$ cat src/rtl/spi_peripheral.sv
// spi_peripheral: SPI register-write target feeding the PWM block.
// Five 8-bit registers at addresses 0x00-0x04, written by 16-bit frames
// {rw, addr[6:0], data[7:0]} sent MSB first. All SPI pins are asynchronous
// and are sampled into the clk domain; clk must run at least 4x sclk.
// Optional feature: define SPI_READBACK_EN to answer rw=0 frames on cipo.
module spi_peripheral #(
    parameter int MAX_ADDR = 4
) (
    input  logic       clk,
    input  logic       rst,
    input  logic       sclk,
    input  logic       copi,
    input  logic       ncs,
    output logic       cipo,
    output logic [7:0] en_reg_out_7_0,
    output logic [7:0] en_reg_out_15_8,
    output logic [7:0] en_reg_pwm_7_0,
    output logic [7:0] en_reg_pwm_15_8,
    output logic [7:0] pwm_duty_cycle,
    output logic       wr_strobe,
    output logic       frame_err
);
    localparam logic [6:0] MAX_A = 7'(MAX_ADDR);
    localparam logic [6:0] NUM_REGS = 7'd5;

    logic [2:0]  sclk_q;
    logic [2:0]  ncs_q;
    logic [1:0]  copi_q;
    logic        sclk_rise, ncs_fall, ncs_rise, ncs_s, copi_s;

    logic        in_frame;
    logic [4:0]  bit_cnt;
    logic [15:0] shreg;
    logic        ovf;
    logic [7:0]  regs [0:4];

    logic        len_ok, rw, addr_ok, wr_ok, rd_valid, do_commit, do_err;
    logic [6:0]  addr;

    // Two synchronizer flops per pin, plus a history flop for edge detection.
    always_ff @(posedge clk) begin
        if (rst) begin
            sclk_q <= '0;
            ncs_q  <= '0;
            copi_q <= '0;
        end else begin
            sclk_q <= {sclk_q[1:0], sclk};
            ncs_q  <= {ncs_q[1:0], ncs};
            copi_q <= {copi_q[0], copi};
        end
    end

    assign ncs_s     = ncs_q[1];
    assign copi_s    = copi_q[1];
    assign sclk_rise = sclk_q[1] & ~sclk_q[2];
    assign ncs_fall  = ~ncs_q[1] & ncs_q[2];
    assign ncs_rise  = ncs_q[1] & ~ncs_q[2];

    // Frame capture. in_frame is only set by a real falling edge, so a frame
    // cut by reset, or ncs already low at reset release, is never evaluated.
    always_ff @(posedge clk) begin
        if (rst) begin
            in_frame <= 1'b0;
            bit_cnt  <= '0;
            shreg    <= '0;
            ovf      <= 1'b0;
        end else if (ncs_fall) begin
            in_frame <= 1'b1;
            bit_cnt  <= '0;
            shreg    <= '0;
            ovf      <= 1'b0;
        end else if (ncs_rise) begin
            in_frame <= 1'b0;
        end else if (in_frame && !ncs_s && sclk_rise) begin
            shreg <= {shreg[14:0], copi_s};
            if (bit_cnt == 5'd16) ovf <= 1'b1;
            else                  bit_cnt <= bit_cnt + 5'd1;
        end
    end

    assign rw      = shreg[15];
    assign addr    = shreg[14:8];
    assign len_ok  = (bit_cnt == 5'd16) && !ovf;
    assign addr_ok = (addr <= MAX_A);
    assign wr_ok   = len_ok && rw && addr_ok;
`ifdef SPI_READBACK_EN
    assign rd_valid = len_ok && !rw && addr_ok;
`else
    assign rd_valid = 1'b0;
`endif
    assign do_commit = ncs_rise && in_frame && wr_ok;
    assign do_err    = ncs_rise && in_frame && !wr_ok && !rd_valid;

    // Register file and the one-cycle commit / discard pulses.
    always_ff @(posedge clk) begin
        if (rst) begin
            for (int i = 0; i < 5; i++) regs[i] <= 8'h00;
            wr_strobe <= 1'b0;
            frame_err <= 1'b0;
        end else begin
            wr_strobe <= do_commit;
            frame_err <= do_err;
            if (do_commit && addr < NUM_REGS) regs[addr[2:0]] <= shreg[7:0];
        end
    end

    assign en_reg_out_7_0  = regs[0];
    assign en_reg_out_15_8 = regs[1];
    assign en_reg_pwm_7_0  = regs[2];
    assign en_reg_pwm_15_8 = regs[3];
    assign pwm_duty_cycle  = regs[4];

`ifdef SPI_READBACK_EN
    logic       sclk_fall, rd_hit, tx_on, cipo_q;
    logic [7:0] rd_data, tx_sr;

    assign sclk_fall = ~sclk_q[1] & sclk_q[2];
    // Header byte is complete once 8 bits are in: shreg[7] = rw, [6:0] = addr.
    assign rd_hit    = !shreg[7] && (shreg[6:0] <= MAX_A);
    assign rd_data   = (shreg[6:0] < NUM_REGS) ? regs[shreg[2:0]] : 8'h00;

    // Read data leaves on falling sclk so the controller samples it on rising.
    always_ff @(posedge clk) begin
        if (rst || !in_frame || ncs_s) begin
            cipo_q <= 1'b0;
            tx_on  <= 1'b0;
            tx_sr  <= '0;
        end else if (sclk_fall) begin
            if (bit_cnt == 5'd8 && !ovf) begin
                tx_on  <= rd_hit;
                cipo_q <= rd_hit & rd_data[7];
                tx_sr  <= {rd_data[6:0], 1'b0};
            end else if (tx_on && bit_cnt < 5'd16) begin
                cipo_q <= tx_sr[7];
                tx_sr  <= {tx_sr[6:0], 1'b0};
            end else begin
                cipo_q <= 1'b0;
                tx_on  <= 1'b0;
            end
        end
    end

    assign cipo = cipo_q;
`else
    assign cipo = 1'b0;
`endif

endmodule

$ cat config.mk
export PLATFORM = asap7
export DESIGN_NAME = spi_peripheral
export DESIGN_NICKNAME = d
export VERILOG_FILES = /design/src/rtl/spi_peripheral.sv
export SDC_FILE = /design/constraint.sdc
export NUM_CORES = 1
export LEC_CHECK = 0
export BUFFER_PORTS_ARGS = -buffer_cell BUFx2_ASAP7_75t_R
export CORE_MARGIN = 1
export CORE_UTILIZATION = 40
export CORNER = WC
export DETAILED_ROUTE_END_ITERATION = 12
export SLEW_MARGIN = 25
export SYNTH_ARGS = -nofsm -noshare
export SYNTH_HDL_FRONTEND = slang
export SYNTH_SLANG_ARGS = --single-unit
$ cat constraint.sdc
# times in ps, capacitances in fF
create_clock -name clk -period 494 [get_ports clk]
set_input_delay 123.5 -clock clk [delete_from_list [all_inputs] [get_ports clk]]
set_output_delay 123.5 -clock clk [all_outputs]
set_load 2 [all_outputs]
==> flow_summary.json, run 1 <==
{
  "status": "finished clean",
  "start_kind": "register",
  "critPathSlowestCell": "DFFHQNx1",
  "multiInputGateArea_um2": 22.3,
  "p_int_uw": 185,
  "holdPathStages": 2,
  "max_freq_mhz": 2460,
  "finalHoldViolations": 0,
  "postRouteAntennaNets": 0,
  "reg2reg_setup_slack_ps": 88,
  "area_growth_pct": 8.21,
  "fin_crit_ps": 406,
  "path_class": "reg2reg",
  "clockBufferDepth": 2,
  "ys_types": 26,
  "ys_seq_area_frac": 0.419,
  "die_h_um": 13.3,
  "yosysWarnings": 1,
  "maxCapViolations": 0,
  "grt_pass1_vias": 2940,
  "nets": 427,
  "synthCells": 403,
  "final_cell_mix": "DFFHQNx1, INVx1, BUFx2",
  "drc_errors": 0,
  "hp-class": "in2reg",
  "ir_drop_mv": 2.01,
  "path_max_fanout": 45,
  "dp.final_hpwl_um": 602,
  "worstPathArrival_ps": 471,
  "htree_num_levels": 3,
  "maxSlewViolCount": 0,
  "tightestPinTransition_ps": 156,
  "grt_usage": 0.0630,
  "fin_skew_ps": 6.24,
  "path_clk_slew_ps": 35,
  "vias_per_cell": 6.34,
  "rsz0062_at_grt": "false",
  "crit_path_end_kind": "register",
  "root_buffer": "BUFx4",
  "pwr-share-seq": 0.591,
  "synth.avg_cell_area_um2": 0.126,
  "p_per_area_mw_per_mm2": 4280,
  "slowest_delay_ps": 102,
  "fin_ws_ps": 88.0,
  "setup_viol_count_final": 0,
  "drt_pre_antenna_iters": 2,
  "dp_slack_ps": 52.6,
  "post_cts.repair.setup_buffers": 0,
  "ctsHoldBuffers": 0,
  "gp_congestion": 0.531,
  "p_total_uw": 235,
  "fp-row-count": 41,
  "start_util": 0.409,
  "core-area_um2": 124,
  "grt-ovfl-total": 0,
  "rr_worst_depth": 5,
  "required_ps": 559,
  "routed_wl_um": 882,
  "power.leakage_uw": 0.787,
  "clk_latency_ps": 91,
  "tns_ps": 0,
  "drive_above_1_share": 0.344,
  "die_x_um": 13.3,
  "p_comb_frac": 0.026,
  "cts_buffers": 9,
  "io_buffers": 46,
  "syn_area_um2": 50.8,
  "grt_pass1_wl_mm": 1.43,
  "cts_resized": 0,
  "ys_ff_latch": 73,
  "grt_max_degree": 47,
  "fp.dieArea_um2": 176,
  "cts.sinks": 73,
  "synth_fp_nets": 408,
  "cp_cell_sequence": "NAND2x1, OR4x1, BUFx5, OR5x1, OAI21x1",
  "p_switching_uw": 50.0,
  "period_share": 0.822,
  "drt_iter0_drc": 70,
  "fill_cells": 654,
  "antenna_cells": 0,
  "slew_headroom": 0.511,
  "regArea_um2": 21.3,
  "vias": 3229,
  "cts_tree": "built",
  "p_sw_frac": 0.213,
  "power.share.clock": 0.383,
  "layout_commonest_cell": "DFFHQNx1",
  "wire_per_inst_um": 1.73,
  "num_io_pins": 48
}
[cells in the mapped netlist]
library cell / instances / area [µm²]
BUFx4f: 1 / 0.117
AND2x2: 9 / 0.787
OR5x1: 15 / 1.75
MAJx2: 1 / 0.131
BUFx6f: 6 / 0.875
OR2x2: 42 / 3.67
TIELOx1: 1 / 0.0437
NOR2x1: 7 / 0.612
XNOR2x2: 1 / 0.160
AO21x2: 1 / 0.102
AND3x1: 3 / 0.262
INVx2: 1 / 0.0583
AND5x1: 4 / 0.467
BUFx3: 17 / 1.49
INVx1: 71 / 3.11
OA211x2: 17 / 1.98
DFFHQNx1: 73 / 21.3
AO21x1: 2 / 0.175
NAND2x1: 23 / 2.01
NOR3x2: 4 / 1.17
OR4x1: 34 / 3.47
AND4x1: 2 / 0.204
OAI21x1: 41 / 4.78
OA21x2: 2 / 0.204
OR3x1: 4 / 0.350
BUFx2: 21 / 1.53
[critical path, delay by kind of cell, from the launching register on]
family / cells / cell delay [ps]
and+or+nand+nor: 3 / 176
AOI/OAI and AO/OA: 1 / 15
buffers and inverters: 1 / 63
DFF: 1 / 102
[cells by family after synthesis]
family	share of synthesized area
other	0.000861
AO/OA/AOI/OAI	0.143
adder cells (fa/ha/maj)	0.00258
AND/OR/NAND/NOR	0.290
buffers and inverters	0.141
XOR/XNOR	0.00316
flip-flops	0.419
[through the flow]
step           cells  utilization  hold WS [ps]  area (µm²)
6_report         509        0.442          58.1        55.0
5_1_grt          509        0.442          50.6        55.0
4_1_cts          509        0.442          56.0        55.0
3_5_place_dp     493        0.428          72.8        53.3
3_3_place_gp     491        0.426          71.8        53.0
2_1_floorplan    403            -          71.5        50.8
[flip-flops by register name (all words and copies together), names as in the netlist]
name / flops
bit_cnt: 5
copi_q: 2
frame_err: 1
in_frame: 1
ncs_q: 3
ovf: 1
regs: 40
sclk_q: 3
shreg: 16
wr_strobe: 1
[worst paths after layout]
kind / startpoint / to
worst max-delay path: shreg[14] / regs[2][2]
worst min-delay path: copi / copi_q[0]
worst max register to register: shreg[14] / regs[2][2]
worst min register to register: sclk_q[0] / sclk_q[1]
[layer usage]
metal	wire, µm	share of wire	global-route usage	vias up
M1	-	-	-	1348
M2	393	0.45	0.149	1726
M3	421	0.48	0.120	124
M4	46	0.052	0.0227	31
M5	20	0.023	0.0159	0
M6	0	0	0	0
M7	0	0	0	-
[power by group through the flow]
stage                     Combinational [µW]  Sequential, µW  Clock [µW]
after floorplan                         5.79             144           0
after global placement                  5.52             145           0
after detailed placement                6.04             145           0
after CTS                               6.05             139        91.9
after global routing                    6.40             139        96.5
final                                   6.02             139        90.3
[cell type report]
| cell class | count | share of cell area |
|---|---|---|
| repair buffers | 53 | 0.0745 |
| well taps | 82 | 0.0435 |
| tie cells | 1 | 0.000796 |
| inverters | 72 | 0.0576 |
| flip-flops and latches | 73 | 0.387 |
| clock buffers | 15 | 0.0294 |
| multi-input cells | 212 | 0.406 |
| clock inverters | 1 | 0.00133 |
Power figures use the tool's default switching activity.
==> run 2: changes to the inputs <==
==> constraint.sdc (replaced) <==
# times in ps, capacitances in fF
create_clock -name clk -period 420 [get_ports clk]
set_input_delay 105 -clock clk [delete_from_list [all_inputs] [get_ports clk]]
set_output_delay 105 -clock clk [all_outputs]
set_load 2 [all_outputs]
==> flow_summary.json, run 2 (synthesized netlist as in run 1, its figures left out) <==
{
  "vias": 3256,
  "fin_skew_ps": 6.85,
  "path_max_fanout": 9,
  "setup_viol_count_final": 0,
  "fp-row-count": 41,
  "htree_num_levels": 3,
  "dp.final_hpwl_um": 609,
  "hp-class": "in2reg",
  "p_per_area_mw_per_mm2": 5260,
  "tightestPinTransition_ps": 177,
  "dp_slack_ps": 1.24,
  "cts.sinks": 73,
  "drc_errors": 0,
  "tns_ps": 0,
  "area_growth_pct": 10.3,
  "regMostFlops": "regs",
  "start_kind": "register",
  "rsz0062_at_grt": "false",
  "path_class": "reg2reg",
  "vias_per_cell": 6.30,
  "clockBufferDepth": 2,
  "root_buffer": "BUFx4",
  "drt_iter0_drc": 114,
  "maxCapViolations": 0,
  "antenna_cells": 0,
  "drt_pre_antenna_iters": 4,
  "slew_headroom": 0.446,
  "worstPathArrival_ps": 478,
  "finalHoldViolations": 0,
  "io_buffers": 46,
  "wire_per_inst_um": 1.69,
  "num_io_pins": 48,
  "cts_buffers": 9,
  "start_util": 0.409,
  "crit_path_end_kind": "register",
  "power.leakage_uw": 0.817,
  "ctsHoldBuffers": 0,
  "grt_pass1_wl_mm": 1.39,
  "nets": 437,
  "required_ps": 504,
  "die_x_um": 13.3,
  "grt-ovfl-total": 0,
  "grt_usage": 0.0605,
  "layout_commonest_cell": "DFFHQNx1",
  "fin_ws_ps": 25.9,
  "grt_pass1_vias": 3002,
  "maxSlewViolCount": 0,
  "max_freq_mhz": 2540,
  "clk_latency_ps": 91,
  "ir_drop_mv": 2.65,
  "drive_above_1_share": 0.356,
  "gp_congestion": 0.576,
  "fin_crit_ps": 394,
  "die_h_um": 13.3,
  "status": "finished clean",
  "routed_wl_um": 873,
  "largest_register_ffs": 40,
  "postRouteAntennaNets": 0,
  "post_cts.repair.setup_buffers": 0,
  "fill_cells": 644,
  "grt_max_degree": 46,
  "cts_resized": 0,
  "core-area_um2": 124,
  "period_share": 0.938,
  "final_cell_mix": "DFFHQNx1, INVx1, BUFx2",
  "reg.largest.list": "regs (40), shreg (16), bit_cnt (5)",
  "cts_tree": "built",
  "final_util": 0.451,
  "path_clk_slew_ps": 34,
  "fp.dieArea_um2": 176
}
## run 2: cell types whose count changed in the layout (fill, tap and decap cells not counted), sizes merged
cell / before / now
BUF: 68 / 77
INV: 73 / 72
## run 2: cell type report
| type | instances | area (µm²) | area share |
|---|---|---|---|
| Clock buffer | 14 | 2.00 | 0.0356 |
| Inverter | 72 | 3.16 | 0.0565 |
| Multi-Input combinational cell | 212 | 22.3 | 0.398 |
| Sequential cell | 73 | 21.3 | 0.380 |
| Tap cell | 82 | 2.39 | 0.0427 |
| Tie cell | 1 | 0.0437 | 0.000780 |
| Timing Repair Buffer | 63 | 4.87 | 0.0869 |
## run 2: final timing paths
check / to / cells past startpoint / startpoint / slack [ps]
hold / removal: sclk_q[0] / 2 / sclk / 41
setup reg to reg: regs[3][7] / 5 / shreg[9] / 26
hold reg to reg: copi_q[1] / 1 / copi_q[0] / 66
setup / recovery: regs[3][7] / 5 / shreg[9] / 26
## run 2: critical path, stage by stage, from the launching register on
cell	delay (ps)
DFFHQNx1	109
OR2x2	49
OR5x1	108
BUFx3	50
NOR3x2	46
OAI21x1	24
## run 2: through the flow
stage	hold slack, ps	cells	total power (µW)	cell area (µm²)
final	40.8	517	295	56.0
after global routing	33.4	517	302	56.0
after CTS	38.7	517	297	56.0
after detailed placement	72.3	503	177	54.0
after global placement	71.9	503	177	54.0
after floorplan	71.5	403	176	50.8
## run 2: metal layers
| layer | vias to the layer above | part of all wire | wire [µm] | GRT usage |
|---|---|---|---|---|
| M6 | 0 | 0 | 0 | 0 |
| M3 | 138 | 0.48 | 416 | 0.116 |
| M5 | 0 | 0.029 | 25 | 0.0224 |
| M7 | - | 0 | 0 | 0 |
| M2 | 1718 | 0.44 | 384 | 0.140 |
| M1 | 1366 | - | - | - |
| M4 | 34 | 0.053 | 46 | 0.0180 |
## run 2: power breakdown
group | switching, µW | total (µW) | internal, µW | leakage [µW]
Sequential | 1.04 | 164 | 162 | 0.185
Clock | 53.2 | 124 | 71.1 | 0.0370
Combinational | 3.98 | 6.86 | 2.28 | 0.596
Total | 58.2 | 295 | 236 | 0.817
==> run 3: changes to the inputs <==
--- a/config.mk
+++ b/config.mk
@@ -5,11 +5,11 @@
 export SDC_FILE = /design/constraint.sdc
 export NUM_CORES = 1
 export LEC_CHECK = 0
-export BUFFER_PORTS_ARGS = -buffer_cell BUFx2_ASAP7_75t_R
 export CORE_MARGIN = 1
 export CORE_UTILIZATION = 40
 export CORNER = WC
 export DETAILED_ROUTE_END_ITERATION = 12
+export DONT_BUFFER_PORTS = 1
 export SLEW_MARGIN = 25
 export SYNTH_ARGS = -nofsm -noshare
 export SYNTH_HDL_FRONTEND = slang
==> flow_summary.json, run 3 (synthesized netlist as in run 1, its figures left out) <==
{
  "status": "finished clean",
  "final_util": 0.423,
  "holdPathStages": 1,
  "start_util": 0.409,
  "antenna_cells": 0,
  "power.leakage_uw": 0.714,
  "rsz0062_at_grt": "false",
  "die_h_um": 13.3,
  "vias": 3137,
  "whs_ps": 13.2,
  "postRouteAntennaNets": 0,
  "maxCapViolations": 0,
  "rr_startpoint": "shreg[9]",
  "final_cell_mix": "DFFHQNx1, INVx1, OR2x2",
  "slew_headroom": 0.511,
  "tns_ps": 0,
  "area_growth_pct": 3.47,
  "root_buffer": "BUFx4",
  "cp.buffers_inverters": 0,
  "layout_commonest_cell": "DFFHQNx1",
  "core-area_um2": 124,
  "fp.dieArea_um2": 176,
  "routed_wl_um": 880,
  "layout.cells.non_filler": 466,
  "die_x_um": 13.3,
  "cts.sinks": 73,
  "crit_path_end_kind": "register",
  "grt_usage": 0.0622,
  "max_freq_mhz": 2490,
  "num_io_pins": 48,
  "cp_num_cells": 4,
  "ir_drop_mv": 3.22,
  "startpoint": "shreg[9]",
  "htree_num_levels": 3,
  "dp.final_hpwl_um": 589,
  "grt-ovfl-total": 0,
  "largest_register_ffs": 40,
  "worstPathArrival_ps": 469,
  "slowest_delay_ps": 119,
  "p_per_area_mw_per_mm2": 6030,
  "finalHoldViolations": 0,
  "dp_cells": 449,
  "required_ps": 488,
  "crit_family": "simple AND/OR/NAND/NOR gates",
  "path_clk_slew_ps": 36,
  "rr_worst_depth": 4,
  "post_cts.repair.setup_buffers": 0,
  "fp-row-count": 41,
  "post_dp_cell_area_um2": 50.0,
  "critPathSlowestCell": "OR5x1",
  "fin_area_um2": 52.6,
  "path_class": "reg2reg",
  "grt_max_degree": 46,
  "io_buffers": 0,
  "clk_latency_ps": 93,
  "grt_pass1_wl_mm": 1.42,
  "wire_per_inst_um": 1.89,
  "grt_pass1_vias": 2918,
  "drive_above_1_share": 0.271,
  "setup_viol_count_final": 0,
  "cts_tree": "built",
  "multiInputGateArea_um2": 22.3,
  "cp-endpoint": "regs[3][0]",
  "nets": 384,
  "path_max_fanout": 9,
  "tightestPinTransition_ps": 157,
  "cts_buffers": 9,
  "drt_iter0_drc": 65,
  "cts_resized": 0,
  "drc_errors": 0,
  "regArea_um2": 21.3,
  "maxSlewViolCount": 0,
  "reg.largest.list": "regs (40), shreg (16), bit_cnt (5)",
  "hp-class": "in2reg",
  "gp_congestion": 0.556,
  "fill_cells": 646,
  "regMostFlops": "regs",
  "r2r-end": "regs[3][0]",
  "vias_per_cell": 6.73,
  "fin_skew_ps": 6.97,
  "period_share": 0.955,
  "clockBufferDepth": 2,
  "drt_pre_antenna_iters": 4,
  "fin_crit_ps": 401,
  "cp_cell_sequence": "OR2x2, OR5x1, OR4x1, OAI21x1",
  "start_kind": "register",
  "reg2reg_setup_slack_ps": 19
}
[run 3: changes by cell type in the layout (fill, tap and decap cells not counted), sizes merged]
cell  previous run  this run
BUF             77        24
INV             72        74
[run 3: area by class of cell]
type	instances	share of cell area
Inverter	72	0.0602
Tap cell	82	0.0455
Timing Repair Buffer	10	0.0161
Sequential cell	73	0.405
Tie cell	1	0.000832
Clock inverter	2	0.00416
Multi-Input combinational cell	212	0.424
Clock buffer	14	0.0441
[run 3: timing repair]
action / CTS / global route
setup endpoints to repair: 0 / 0
hold endpoints to repair: 5 / 0
hold buffers: 1 / 0
[run 3: worst min-delay path by stage]
stage	start	end	slack, ps
floorplan	copi_q[0]	copi_q[1]	72
global route	sclk	sclk_q[0]	6
global placement	ncs_q[0]	ncs_q[1]	70
finish	ncs	ncs_q[0]	13
detailed placement	ncs_q[0]	ncs_q[1]	71
CTS	ncs	ncs_q[0]	11
[run 3: worst reg2reg max path: cells and delay by family (launching register included)]
family,cells,stage delay [ps]
simple gates,3,249
flops,1,114
compound gates,1,15
[run 3: metal layers]
metal,track usage,vias to the layer above,wire length (µm)
M3,0.120,153,417
M6,0,0,0
M2,0.145,1688,374
M1,-,1262,-
M7,0,-,0
M5,0.0175,0,23
M4,0.0227,34,63
[run 3: power by group]
group	total [µW]	switching, µW	internal [µW]
sequential	163	1.06	162
combinational	4.65	2.51	1.66
clock	149	59.9	89.0
total	317	63.5	253
[run 3: per-stage QoR]
| stage | power (µW) | worst slack, ps |
|---|---|---|
| 6_report | 317 | 19.0 |
| 5_1_grt | 324 | 9.70 |
| 4_1_cts | 319 | 21.5 |
| 3_5_place_dp | 174 | 22.8 |
| 3_3_place_gp | 174 | 24.9 |
| 2_1_floorplan | 176 | 42.2 |
